File: config.mk
export PLATFORM = ihp-sg13g2
export DESIGN_NAME = mips_cpu_bus_arbiter
export DESIGN_NICKNAME = d
export VERILOG_FILES = /design/src/rtl/mips_cpu_bus_arbiter_pkg.sv /design/src/rtl/mips_cpu_bus_timeout.sv /design/src/rtl/mips_cpu_bus_arbiter.sv
export SDC_FILE = /design/constraint.sdc
export NUM_CORES = 1
export LEC_CHECK = 0
export BUFFER_PORTS_ARGS = -buffer_cell sg13g2_buf_2
export CORE_ASPECT_RATIO = 1.1
export CORE_MARGIN = 22
export CORE_UTILIZATION = 40
export CTS_CLUSTER_DIAMETER = 60
export CTS_CLUSTER_SIZE = 5
export DETAILED_ROUTE_END_ITERATION = 10
export PLACE_DENSITY = 0.72
export SETUP_SLACK_MARGIN = 0.2
export SKIP_LAST_GASP = 1
export SYNTH_ARGS = -nofsm -noshare
export SYNTH_HDL_FRONTEND = slang
export SYNTH_SLANG_ARGS = --single-unit
File: constraint.sdc
create_clock -name clk -period 3.97 [get_ports clk]
set_input_delay 0.794 -clock clk [delete_from_list [all_inputs] [get_ports clk]]
set_output_delay 0.794 -clock clk [all_outputs]
set_load 0.01 [all_outputs]
File: src/rtl/mips_cpu_bus_arbiter_pkg.sv
// mips_cpu_definitions: shared types and constants for the CPU bus arbiter.
//   arb_state_t : arbiter FSM states (IDLE, BUSY_INST, BUSY_DATA, DONE)
//   BE_WORD     : byteenable pattern for a full-word access (instruction fetch)
package mips_cpu_definitions;

  typedef enum logic [1:0] {
    IDLE      = 2'd0,
    BUSY_INST = 2'd1,
    BUSY_DATA = 2'd2,
    DONE      = 2'd3
  } arb_state_t;

  localparam logic [3:0] BE_WORD = 4'b1111;

endpackage

File: src/rtl/mips_cpu_bus_timeout.sv
// mips_cpu_bus_timeout: waitrequest watchdog for the bus arbiter.
// Only compiled when MIPS_BUS_TIMEOUT_EN is defined.
// Ports:
//   clk, reset : clock, asynchronous active-high reset
//   clear      : restart the count (arbiter entering a BUSY state)
//   count_en   : one stalled cycle (BUSY with waitrequest=1)
//   expired    : count has reached TIMEOUT_CYCLES
`ifdef MIPS_BUS_TIMEOUT_EN
module mips_cpu_bus_timeout #(
  parameter int TIMEOUT_CYCLES = 256
) (
  input  logic clk,
  input  logic reset,
  input  logic clear,
  input  logic count_en,
  output logic expired
);

  localparam int            CW    = $clog2(TIMEOUT_CYCLES + 1);
  localparam logic [CW-1:0] LIMIT = CW'(TIMEOUT_CYCLES);

  logic [CW-1:0] count_r;

  // Stall counter; saturates at the limit so expired stays asserted.
  always_ff @(posedge clk or posedge reset) begin
    if (reset) begin
      count_r <= '0;
    end else if (clear) begin
      count_r <= '0;
    end else if (count_en && (count_r != LIMIT)) begin
      count_r <= count_r + 1'b1;
    end else begin
      count_r <= count_r;
    end
  end

  assign expired = (count_r == LIMIT);

`ifndef SYNTHESIS
  // Report the abort in simulation at the edge where it takes effect.
  always_ff @(posedge clk) begin
    if (!reset && count_en && expired) begin
      $error("mips_cpu_bus_timeout: waitrequest held for %0d cycles, transfer aborted", TIMEOUT_CYCLES);
    end else begin
    end
  end
`endif

endmodule
`endif

File: src/rtl/mips_cpu_bus_arbiter.sv
// mips_cpu_bus_arbiter: shares one Avalon-MM master port between the
// instruction-fetch and data load/store requesters.
// One request is latched at a time; bus outputs come from registers and are
// held across waitrequest. The winner gets a one-cycle ack with readdata.
// Optional feature macro: MIPS_BUS_TIMEOUT_EN (waitrequest watchdog, bus_err).
// Ports:
//   clk, reset                       : clock, asynchronous active-high reset
//   inst_req/inst_addr               : fetch request (held until inst_ack)
//   inst_ack/inst_rdata              : fetch completion pulse and fetched word
//   data_req/we/addr/wdata/be        : load/store request (held until data_ack)
//   data_ack/data_rdata              : data completion pulse and load word
//   bus_err                          : pulses with ack on an aborted transfer
//   address/read/write/writedata/byteenable/waitrequest/readdata : Avalon master
module mips_cpu_bus_arbiter
  import mips_cpu_definitions::*;
#(
  parameter int DATA_FIRST     = 1,
  parameter int TIMEOUT_CYCLES = 256
) (
  input  logic        clk,
  input  logic        reset,
  input  logic        inst_req,
  input  logic [31:0] inst_addr,
  output logic        inst_ack,
  output logic [31:0] inst_rdata,
  input  logic        data_req,
  input  logic        data_we,
  input  logic [31:0] data_addr,
  input  logic [31:0] data_wdata,
  input  logic [3:0]  data_be,
  output logic        data_ack,
  output logic [31:0] data_rdata,
  output logic        bus_err,
  output logic [31:0] address,
  output logic        read,
  output logic        write,
  output logic [31:0] writedata,
  output logic [3:0]  byteenable,
  input  logic        waitrequest,
  input  logic [31:0] readdata
);

  arb_state_t  state_r, state_nxt_s;
  logic        rr_data_r, rr_data_nxt_s;   // 1: data wins the next tie (round-robin)
  logic        grant_data_s;
  logic        abort_s;
  logic        read_nxt_s, write_nxt_s;
  logic        inst_ack_nxt_s, data_ack_nxt_s, bus_err_nxt_s;
  logic [31:0] address_nxt_s, writedata_nxt_s;
  logic [31:0] inst_rdata_nxt_s, data_rdata_nxt_s;
  logic [3:0]  byteenable_nxt_s;

  // Data wins when it is alone, or on a tie under fixed priority / its round-robin turn.
  assign grant_data_s = data_req && (!inst_req || (DATA_FIRST != 0) || rr_data_r);

`ifdef MIPS_BUS_TIMEOUT_EN
  logic busy_s, tmo_clear_s;

  assign busy_s      = (state_r == BUSY_INST) || (state_r == BUSY_DATA);
  assign tmo_clear_s = (state_r == IDLE) && (inst_req || data_req);

  mips_cpu_bus_timeout #(
    .TIMEOUT_CYCLES(TIMEOUT_CYCLES)
  ) u_timeout (
    .clk     (clk),
    .reset   (reset),
    .clear   (tmo_clear_s),
    .count_en(busy_s && waitrequest),
    .expired (abort_s)
  );
`else
  assign abort_s = 1'b0;
`endif

  // Next-state and next-output logic; bus fields change only on grant.
  always_comb begin
    state_nxt_s      = state_r;
    rr_data_nxt_s    = rr_data_r;
    address_nxt_s    = address;
    writedata_nxt_s  = writedata;
    byteenable_nxt_s = byteenable;
    read_nxt_s       = read;
    write_nxt_s      = write;
    inst_ack_nxt_s   = 1'b0;
    data_ack_nxt_s   = 1'b0;
    bus_err_nxt_s    = 1'b0;
    inst_rdata_nxt_s = inst_rdata;
    data_rdata_nxt_s = data_rdata;

    case (state_r)
      IDLE: begin
        if (inst_req || data_req) begin
          if (grant_data_s) begin
            state_nxt_s      = BUSY_DATA;
            rr_data_nxt_s    = 1'b0;
            address_nxt_s    = data_addr;
            writedata_nxt_s  = data_wdata;
            byteenable_nxt_s = data_be;
            read_nxt_s       = !data_we;
            write_nxt_s      = data_we;
          end else begin
            state_nxt_s      = BUSY_INST;
            rr_data_nxt_s    = 1'b1;
            address_nxt_s    = inst_addr;
            writedata_nxt_s  = 32'h0000_0000;
            byteenable_nxt_s = BE_WORD;
            read_nxt_s       = 1'b1;
            write_nxt_s      = 1'b0;
          end
        end else begin
          read_nxt_s  = 1'b0;
          write_nxt_s = 1'b0;
        end
      end
      BUSY_INST, BUSY_DATA: begin
        if (!waitrequest) begin
          state_nxt_s = DONE;
          read_nxt_s  = 1'b0;
          write_nxt_s = 1'b0;
          if (state_r == BUSY_INST) begin
            inst_ack_nxt_s   = 1'b1;
            inst_rdata_nxt_s = readdata;
          end else begin
            data_ack_nxt_s = 1'b1;
            // A store leaves the load register untouched.
            if (!write) begin
              data_rdata_nxt_s = readdata;
            end else begin
              data_rdata_nxt_s = data_rdata;
            end
          end
        end else if (abort_s) begin
          state_nxt_s   = DONE;
          read_nxt_s    = 1'b0;
          write_nxt_s   = 1'b0;
          bus_err_nxt_s = 1'b1;
          if (state_r == BUSY_INST) begin
            inst_ack_nxt_s   = 1'b1;
            inst_rdata_nxt_s = 32'h0000_0000;
          end else begin
            data_ack_nxt_s   = 1'b1;
            data_rdata_nxt_s = 32'h0000_0000;
          end
        end else begin
          state_nxt_s = state_r;
        end
      end
      DONE: begin
        // Requests are deliberately not sampled here so a held req is not reissued.
        state_nxt_s = IDLE;
        read_nxt_s  = 1'b0;
        write_nxt_s = 1'b0;
      end
      default: begin
        state_nxt_s = IDLE;
        read_nxt_s  = 1'b0;
        write_nxt_s = 1'b0;
      end
    endcase
  end

  // State and round-robin pointer registers.
  always_ff @(posedge clk or posedge reset) begin
    if (reset) begin
      state_r   <= IDLE;
      rr_data_r <= 1'b0;
    end else begin
      state_r   <= state_nxt_s;
      rr_data_r <= rr_data_nxt_s;
    end
  end

  // Registered bus and requester-facing outputs.
  always_ff @(posedge clk or posedge reset) begin
    if (reset) begin
      address    <= 32'h0000_0000;
      read       <= 1'b0;
      write      <= 1'b0;
      writedata  <= 32'h0000_0000;
      byteenable <= 4'b0000;
      inst_ack   <= 1'b0;
      data_ack   <= 1'b0;
      bus_err    <= 1'b0;
      inst_rdata <= 32'h0000_0000;
      data_rdata <= 32'h0000_0000;
    end else begin
      address    <= address_nxt_s;
      read       <= read_nxt_s;
      write      <= write_nxt_s;
      writedata  <= writedata_nxt_s;
      byteenable <= byteenable_nxt_s;
      inst_ack   <= inst_ack_nxt_s;
      data_ack   <= data_ack_nxt_s;
      bus_err    <= bus_err_nxt_s;
      inst_rdata <= inst_rdata_nxt_s;
      data_rdata <= data_rdata_nxt_s;
    end
  end

endmodule

# Yosys cells after proc, flatten, opt, wreduce, memory -nomap -nowiden
# Cells that the tools add are included.
[totals] regBits=138 inputBits=138 output_inout_bits=137 word_cells=51
[op_classes] bitwise=3 eq_ne=5 reduce_logical=8 muxes=25
[ops] cell="$mux 32" n=7
[ops] cell="$mux 1" n=11
[ops] cell="$mux 2" n=3
[ops] cell="$pmux 1 s3" n=2
[ops] cell="$pmux 2 s3" n=1
[ops] cell="$eq 2x2->1 const B" n=2
[ops] cell="$mux 4" n=1
[ops] cell="$ne 2x2->1 const B" n=2
[ops] cell="$reduce_and 2->1" n=2
[ops] cell="$reduce_and 4->1" n=1
[ops] cell="$not 1->1" n=3
[ops] cell="$reduce_and 3->1" n=1
[ops] cell="$eq 2x1->1 const B" n=1
[ops] cell="$logic_not 2->1" n=1
[ops] cell="$reduce_or 2->1" n=1
[ops] cell="$logic_not 1->1" n=1
[ops] cell="$logic_or 1x1->1" n=1

# Depth between registers and ports, before layout
# Gate-level depths: netlist of run 1.
[logic_depth] ltp_word=4 mapped_depth=6 ltp_nobuf=3

# Worst setup path after synthesis of run 1
# No wires, ideal clock.
[synth_path] path_kind="input to register" from="in data_req" to="reg address[10]" setup_slack_ns=2.545 arrival_ns=1.303 n_path_buf=3 stages=6 required_ns=3.848 setup_ns=0.122 cell_sequence="buf_2 > nor2_1 > nor2b_2 > buf_8 > buf_8 > mux2_1"
[synth_via] elab_chain_len=2 elab_cells_between_ends=3 classes_between="mux (1); reduce/logical (2)"
[synth_lines] item="start: declaration" line="mips_cpu_bus_arbiter.sv:26" text="input logic data_req,"
[synth_lines] item="$logic_or 1x1->1" line="mips_cpu_bus_arbiter.sv:92" text="if (inst_req || data_req) begin"
[synth_lines] item="$reduce_and 2->1 (no line)"
[synth_lines] item="end signal: assignment" line="mips_cpu_bus_arbiter.sv:187" text="address <= address_nxt_s;"
[synth_lines] item="end: declaration" line="mips_cpu_bus_arbiter.sv:34" text="output logic [31:0] address,"
# Several ways; a longest one is shown, not always the timed one.
# A chain may end at the register's enable or synchronous reset.

# Worst setup path in the final report of run 1
[layout_path] from="in waitrequest" to="reg data_rdata[15]"
[layout_via] elab_chain_len=2
[layout_lines] item="start: declaration" line="mips_cpu_bus_arbiter.sv:39" text="input logic waitrequest,"
[layout_lines] item="$not 1->1 (no line)"
[layout_lines] item="$reduce_and 4->1 (no line)"
[layout_lines] item="end signal: assignment" line="mips_cpu_bus_arbiter.sv:196" text="data_rdata <= data_rdata_nxt_s;"
[layout_lines] item="end: declaration" line="mips_cpu_bus_arbiter.sv:32" text="output logic [31:0] data_rdata,"
# Every way passes these cells.

==> summary.md, run 1 <==
| Metric | Value |
|---|---|
| Top Ports | 275 |
| GRT Total Usage | 8.09% |
| Unrepaired setup endpoints after global routing | false |
| Crit Path Class | in -> reg |
| Worst hold-check path type | reg -> reg |
| Lkg Pwr | 867 nW |
| FF-to-FF Start | state_r[0] |
| Finished Layout Cells | 788 |
| Maximum clock insertion buffer count | 3 |
| Crit-path cells | buf_2 -> or3_1 -> buf_1 -> buf_1 -> buf_1 -> mux2_1 |
| Metal3 WL | 11,800 um |
| Worst Setup Start Kind | primary input |
| Yosys reg bits | 138 |
| Yosys cell types | 25 |
| Wire length per cell | 33.0 um |
| Die Width | 200 um |
| Max-cap viol count | 0 |
| Clk_skew | 0.0114 ns |
| DRT iter0 DRCs | 183 |
| Initial antenna violation count | 0 |
| Die Height | 215 um |
| Worst hold endpoint | writedata[25] |
| Detail Placement HPWL | 21,100 um |
| Crit-path max cell delay | 0.27 ns |
| Net Count, Synth | 567 |
| Placed cell count | 729 |
| Vias in the first global route | 4,897 |
| R2R Setup Slk | 2.33 ns |
| Most used cell along the critical path | buf_1 |
| Worst EP arrival | 2.05 ns |
| IR Drop Worst-Case VDD | 5130 uV |
| Sw Share | 22.8% |
| Worst Tran Pin Value | 0.254 ns |
| GPL Wtd Cong | 0.596 |
| Hold Fails Final Rpt | 0 |
| DRT Metal2 WL | 14,000 um |
| Inserted Clock Buffers | 49 |
| FF-to-FF End | data_rdata[15] |
| Reg2Reg Depth | 6 |
| Violated checks | fanout limit |
| CTS Hold Bufs | 0 |
| Synth warnings | 1 |
| Req. time, crit path | 4.22 ns |
| PwrDens | 426 nW/um^2 |
| Antenna Cells | 0 |
| Fin nets | 918 |
| Synth Instances | 429 |
| Final instance area | 14,600 sq um |
| Highest routing layer actually used | Metal4 |
| Switch Pwr | 0.00142 W |
| Largest net degree at the start of global routing | 17 |
| Die area | 43,000 sq um |
| P&R area growth vs syn | 37.1% |
| Hold depth | 2 |
| Clock transition at the registers of the reported paths | 0.02 ns |
| Final Max Tran Viols | 0 |
| Crit path capture type | flop |
| First-pass GRT wire length | 37,900 um |
| Share of cells above drive strength 1 | 41.9% |
| Max Freq | 554 MHz |
| Status | finished with violations |
| Post-CTS sizing | 0 |
| Cell Area, Synth | 10,700 sq um |
| Most frequent cells in the layout | buf_2, dfrbpq_1, mux2_1, inv_1, buf_1 |
| H-tree depth | 5 |
| Vias/cell | 5.53 |
| CTS tree | done |
| Setup-failing EPs final | 0 |
| Slew headroom | 89.9% |
| Seq/Total Area, Yosys | 63.4% |
| Metal4 WL post-DR | 242 um |
| Commonest non-fill, non-tap cell in the layout | buf_2 |
| Core area | 26,500 sq um |
| CTS sink count | 138 |
| Root Driver | buf_8 |
| FILL cells | 1,371 |
| Rows | 45 |
| Hold wc startpoint | writedata[25] |
| Flop pwr share | 48.8% |
| Antenna-violating nets left | 0 |
| First drt pass iteration count | 4 |
| Port Buffers | 273 |
| DR vias | 4,354 |
| Clk network pwr share | 27.3% |
| Setup TNS | 0 ns |
| Comb pwr share | 23.9% |
| Total wire length | 26,000 um |
| DP Area | 13,100 sq um |
| TAP cells | 0 |
| CP Max Fanout | 8 |
| Int Pwr | 0.00480 W |
| Initial Utilization | 40.3% |
| Period Utilization, post-route | 45.5% |
| Synthesized area per cell | 24.8 sq um |
| Slowest CP cell | buf_1 |
| DRC | 0 |
| Postcts setup bufs | 0 |
| Skew-Pair Late Insertion Delay | 0.37 ns |
| GR Overflow Total | 0 |
| Min cycle time layout | 1.81 ns |
| Max-fanout violation count | 1 |
[synth_stat cells (all sizes together)]
library cell  number  share of area [%]
o21ai             33                2.8
and2               2               0.17
or2                3               0.27
a21oi              1              0.085
mux2             128                 22
nand2              3               0.20
nand3             32                2.7
a21o               2               0.24
buf               28                4.5
or3                1               0.12
a22oi              6               0.61
dfrbpq           138                 63
inv               44                2.2
nor2b              1               0.12
nand2b             3               0.31
tielo              1              0.068
nor2               3               0.24
[power by group through the flow]
| stage | Clock (W) | Combinational, W | Sequential (W) |
|---|---|---|---|
| after floorplan | 0 | 0.000728 | 0.00313 |
| after global placement | 0 | 0.00147 | 0.00303 |
| after detailed placement | 0 | 0.00149 | 0.00304 |
| after CTS | 0.00171 | 0.00151 | 0.00304 |
| after global routing | 0.00178 | 0.00161 | 0.00308 |
| final | 0.00170 | 0.00149 | 0.00303 |
[state kept, by name (all words and copies together) (netlist names)]
register    flops
address        32
data_rdata     32
inst_rdata     32
writedata      32
byteenable      4
state_r         2
data_ack        1
inst_ack        1
read            1
write           1
[how the worst max path moves through the flow]
stage / startpoint / cells after the start / to / slack (ns)
after floorplan: reset / 1 / address[0] / 0.61
after global placement: waitrequest / 6 / data_rdata[30] / 1.87
after detailed placement: waitrequest / 6 / data_rdata[6] / 1.80
after CTS: reset / 6 / inst_rdata[27] / 2.17
after global routing: reset / 6 / inst_rdata[27] / 2.09
final: waitrequest / 6 / data_rdata[15] / 2.16
[critical path, delay by kind of cell]
family                 cells  cell delay [ns]
multiplexers               1             0.22
AND/OR/NAND/NOR            1             0.21
buffers and inverters      4             0.83
[cell families after synthesis]
logic type / synth area share [%]
other: 0.0681
AOI/OAI and AO/OA: 3.74
buffers and inverters: 6.78
and+or+nand+nor: 4.15
DFF: 63.4
muxes: 21.8
[through the flow]
step                utilization (%)  setup slack, ns  power [W]  hold slack [ns]
detailed placement             49.3             1.80    0.00453            0.289
finish                         55.2             2.16    0.00622            0.294
CTS                            55.2             2.17    0.00626            0.296
global route                   55.2             2.09    0.00648            0.311
global placement               49.3             1.87    0.00450            0.290
floorplan                         -            0.612    0.00386            0.299
[cell type report]
| type | count | area [sq um] | area share (%) |
|---|---|---|---|
| flip-flops and latches | 138 | 6760 | 46.3 |
| multi-input cells | 218 | 3170 | 21.7 |
| repair buffers | 328 | 2880 | 19.7 |
| clock buffers | 49 | 1500 | 10.3 |
| inverters | 44 | 240 | 1.64 |
| clock inverters | 10 | 54.4 | 0.372 |
| tie cells | 1 | 7.26 | 0.0497 |
[per-layer routing]
layer / GRT usage [%] / vias up
Metal1: - / 2286
Metal5: 0 / -
Metal4: 0.168 / 0
Metal2: 20.0 / 2016
Metal3: 13.0 / 52
No activity file was read; power rests on OpenSTA's default activity.
==> run 2, diff against run 1 <==
PLACE_DENSITY = 0.75   (was 0.72)
clock period = 1.6 ns   (was 3.97 ns; I/O delays follow)
==> run 2 against run 1 <==
The run still ends with fanout limit unresolved; sequential share of layout area down 0.45 points; critical path depth unchanged; clock skew down 0.0069 ns; non-clock buffer count up 17; highest routed layer unchanged.
==> summary.md, run 2 (synthesis results as in run 1) <==
| Metric | Value |
|---|---|
| Initial antenna violation count | 0 |
| GR Overflow Total | 0 |
| TAP cells | 0 |
| FF+latch area | 6760 sq um |
| Top Ports | 275 |
| Core area | 26,500 sq um |
| Clk network pwr share | 27.2% |
| Worst Setup Start Kind | flop |
| Slowest CP cell | dfrbpq_1 |
| Hold Fails Final Rpt | 0 |
| DRC | 0 |
| Root Driver | buf_8 |
| Most used cell along the critical path | buf_1 |
| Period Utilization, post-route | 76.1% |
| Crit Path Class | reg -> reg |
| GRT Total Usage | 8.30% |
| Max Freq | 822 MHz |
| CTS Hold Bufs | 0 |
| Max-fanout violation count | 1 |
| Min cycle time layout | 1.22 ns |
| Wire length per cell | 33.4 um |
| Die area | 43,000 sq um |
| Req. time, crit path | 1.83 ns |
| CTS tree | done |
| IR Drop Worst-Case VDD | 11,400 uV |
| Setup TNS | 0 ns |
| Int Pwr | 0.0119 W |
| Antenna Cells | 0 |
| Final instance area | 14,800 sq um |
| Switch Pwr | 0.00353 W |
| Setup-failing EPs final | 0 |
| Initial Utilization | 40.3% |
| Inserted Clock Buffers | 49 |
| GPL Wtd Cong | 0.628 |
| Die Width | 200 um |
| Final Max Tran Viols | 0 |
| First-pass GRT wire length | 38,900 um |
| Fin nets | 935 |
| Lkg Pwr | 866 nW |
| Skew-Pair Late Insertion Delay | 0.36 ns |
| Clk_skew | 0.00447 ns |
| DR vias | 4,423 |
| CTS sink count | 138 |
| Worst EP arrival | 1.45 ns |
| Setup WS post-layout | 0.383 ns |
| Slew headroom | 90.0% |
| Pre-CTS WS | 0.304 ns |
| Share of cells above drive strength 1 | 41.7% |
| CP Max Fanout | 8 |
| Crit path capture type | flop |
| Postcts setup bufs | 0 |
| Flop pwr share | 48.6% |
| First drt pass iteration count | 4 |
| Port Buffers | 273 |
| Rows | 45 |
| Area of the multi-input gates | 3170 sq um |
| Detail Placement HPWL | 21,700 um |
| Clock transition at the registers of the reported paths | 0.03 ns |
| PwrDens | 1050 nW/um^2 |
| DRT iter0 DRCs | 141 |
| Unrepaired setup endpoints after global routing | false |
| DP Area | 13,200 sq um |
| Most frequent cells in the layout | buf_2, dfrbpq_1, mux2_1, buf_1, inv_1 |
| Total wire length | 26,900 um |
| Die Height | 215 um |
| Vias/cell | 5.49 |
| Comb pwr share | 24.2% |
| Maximum clock insertion buffer count | 3 |
| Antenna-violating nets left | 0 |
| Violated checks | fanout limit |
| Largest net degree at the start of global routing | 17 |
| P&R area growth vs syn | 38.5% |
| Commonest non-fill, non-tap cell in the layout | buf_2 |
| Vias in the first global route | 4,970 |
| Crit-path cells | nor2_2 -> buf_1 -> buf_2 -> buf_1 -> nand3_1 -> o21ai_1 |
| Crit-path max cell delay | 0.22 ns |
| Max-cap viol count | 0 |
| Worst hold-check path type | in -> reg |
| FILL cells | 1,334 |
| H-tree depth | 5 |
| Worst Tran Pin Value | 0.250 ns |
| Sw Share | 22.8% |
| Status | finished with violations |
-- run 2: power by group through the flow --
stage	logic (W)	registers, W	clock network (W)
floorplan	0.00181	0.00773	0
global placement	0.00369	0.00750	0
detailed placement	0.00378	0.00754	0
CTS	0.00379	0.00753	0.00427
global route	0.00405	0.00765	0.00444
finish	0.00374	0.00751	0.00421
-- run 2: worst paths after layout --
path / startpoint / endpoint / slack, ns / depth (start not counted)
worst max register to register: state_r[0] / writedata[10] / 0.38 / 6
min in group asynchronous: reset / writedata[14] / 0.33 / 3
worst max-delay path: state_r[0] / writedata[10] / 0.38 / 6
worst min-delay path: waitrequest / data_ack / 0.12 / 2
max in group asynchronous: reset / data_rdata[26] / 0.90 / 4
worst min register to register: writedata[18] / writedata[18] / 0.30 / 2
-- run 2: timing repair --
action / in CTS / in global routing
hold endpoints to repair: 0 / 0
gates resized for setup: 0 / 1
setup endpoints to repair: 0 / 4
-- run 2: critical path: cells and delay by family, from the launching register on --
| family | cells | cell delay [ns] |
|---|---|---|
| AOI/OAI and AO/OA | 1 | 0.05 |
| and+or+nand+nor | 2 | 0.25 |
| buffers and inverters | 3 | 0.56 |
| DFF | 1 | 0.22 |
-- run 2: per-stage QoR --
stage | utilization (%) | hold WS, ns | std cells | total power (W)
after global routing | 55.8 | 0.0960 | 805 | 0.0161
after floorplan | - | 0.299 | 429 | 0.00954
after detailed placement | 49.9 | 0.289 | 746 | 0.0113
final | 55.8 | 0.117 | 805 | 0.0155
after global placement | 49.9 | 0.285 | 746 | 0.0112
after CTS | 55.8 | 0.0949 | 805 | 0.0156
-- run 2: per-layer routing --
| metal | GRT usage (%) | vias to the layer above | wire [um] |
|---|---|---|---|
| Metal3 | 14.0 | 45 | 12900 |
| Metal4 | 0.0842 | 0 | 255 |
| Metal1 | - | 2324 | - |
| Metal5 | 0 | - | 0 |
| Metal2 | 19.7 | 2054 | 13800 |
-- run 2: layout make-up --
type | count | share of cell area [%]
timing repair buffer | 345 | 20.4
clock buffer | 49 | 10.2
multi-input combinational | 218 | 21.5
inverter | 44 | 1.66
tie | 1 | 0.0492
sequential | 138 | 45.8
clock inverter | 10 | 0.369
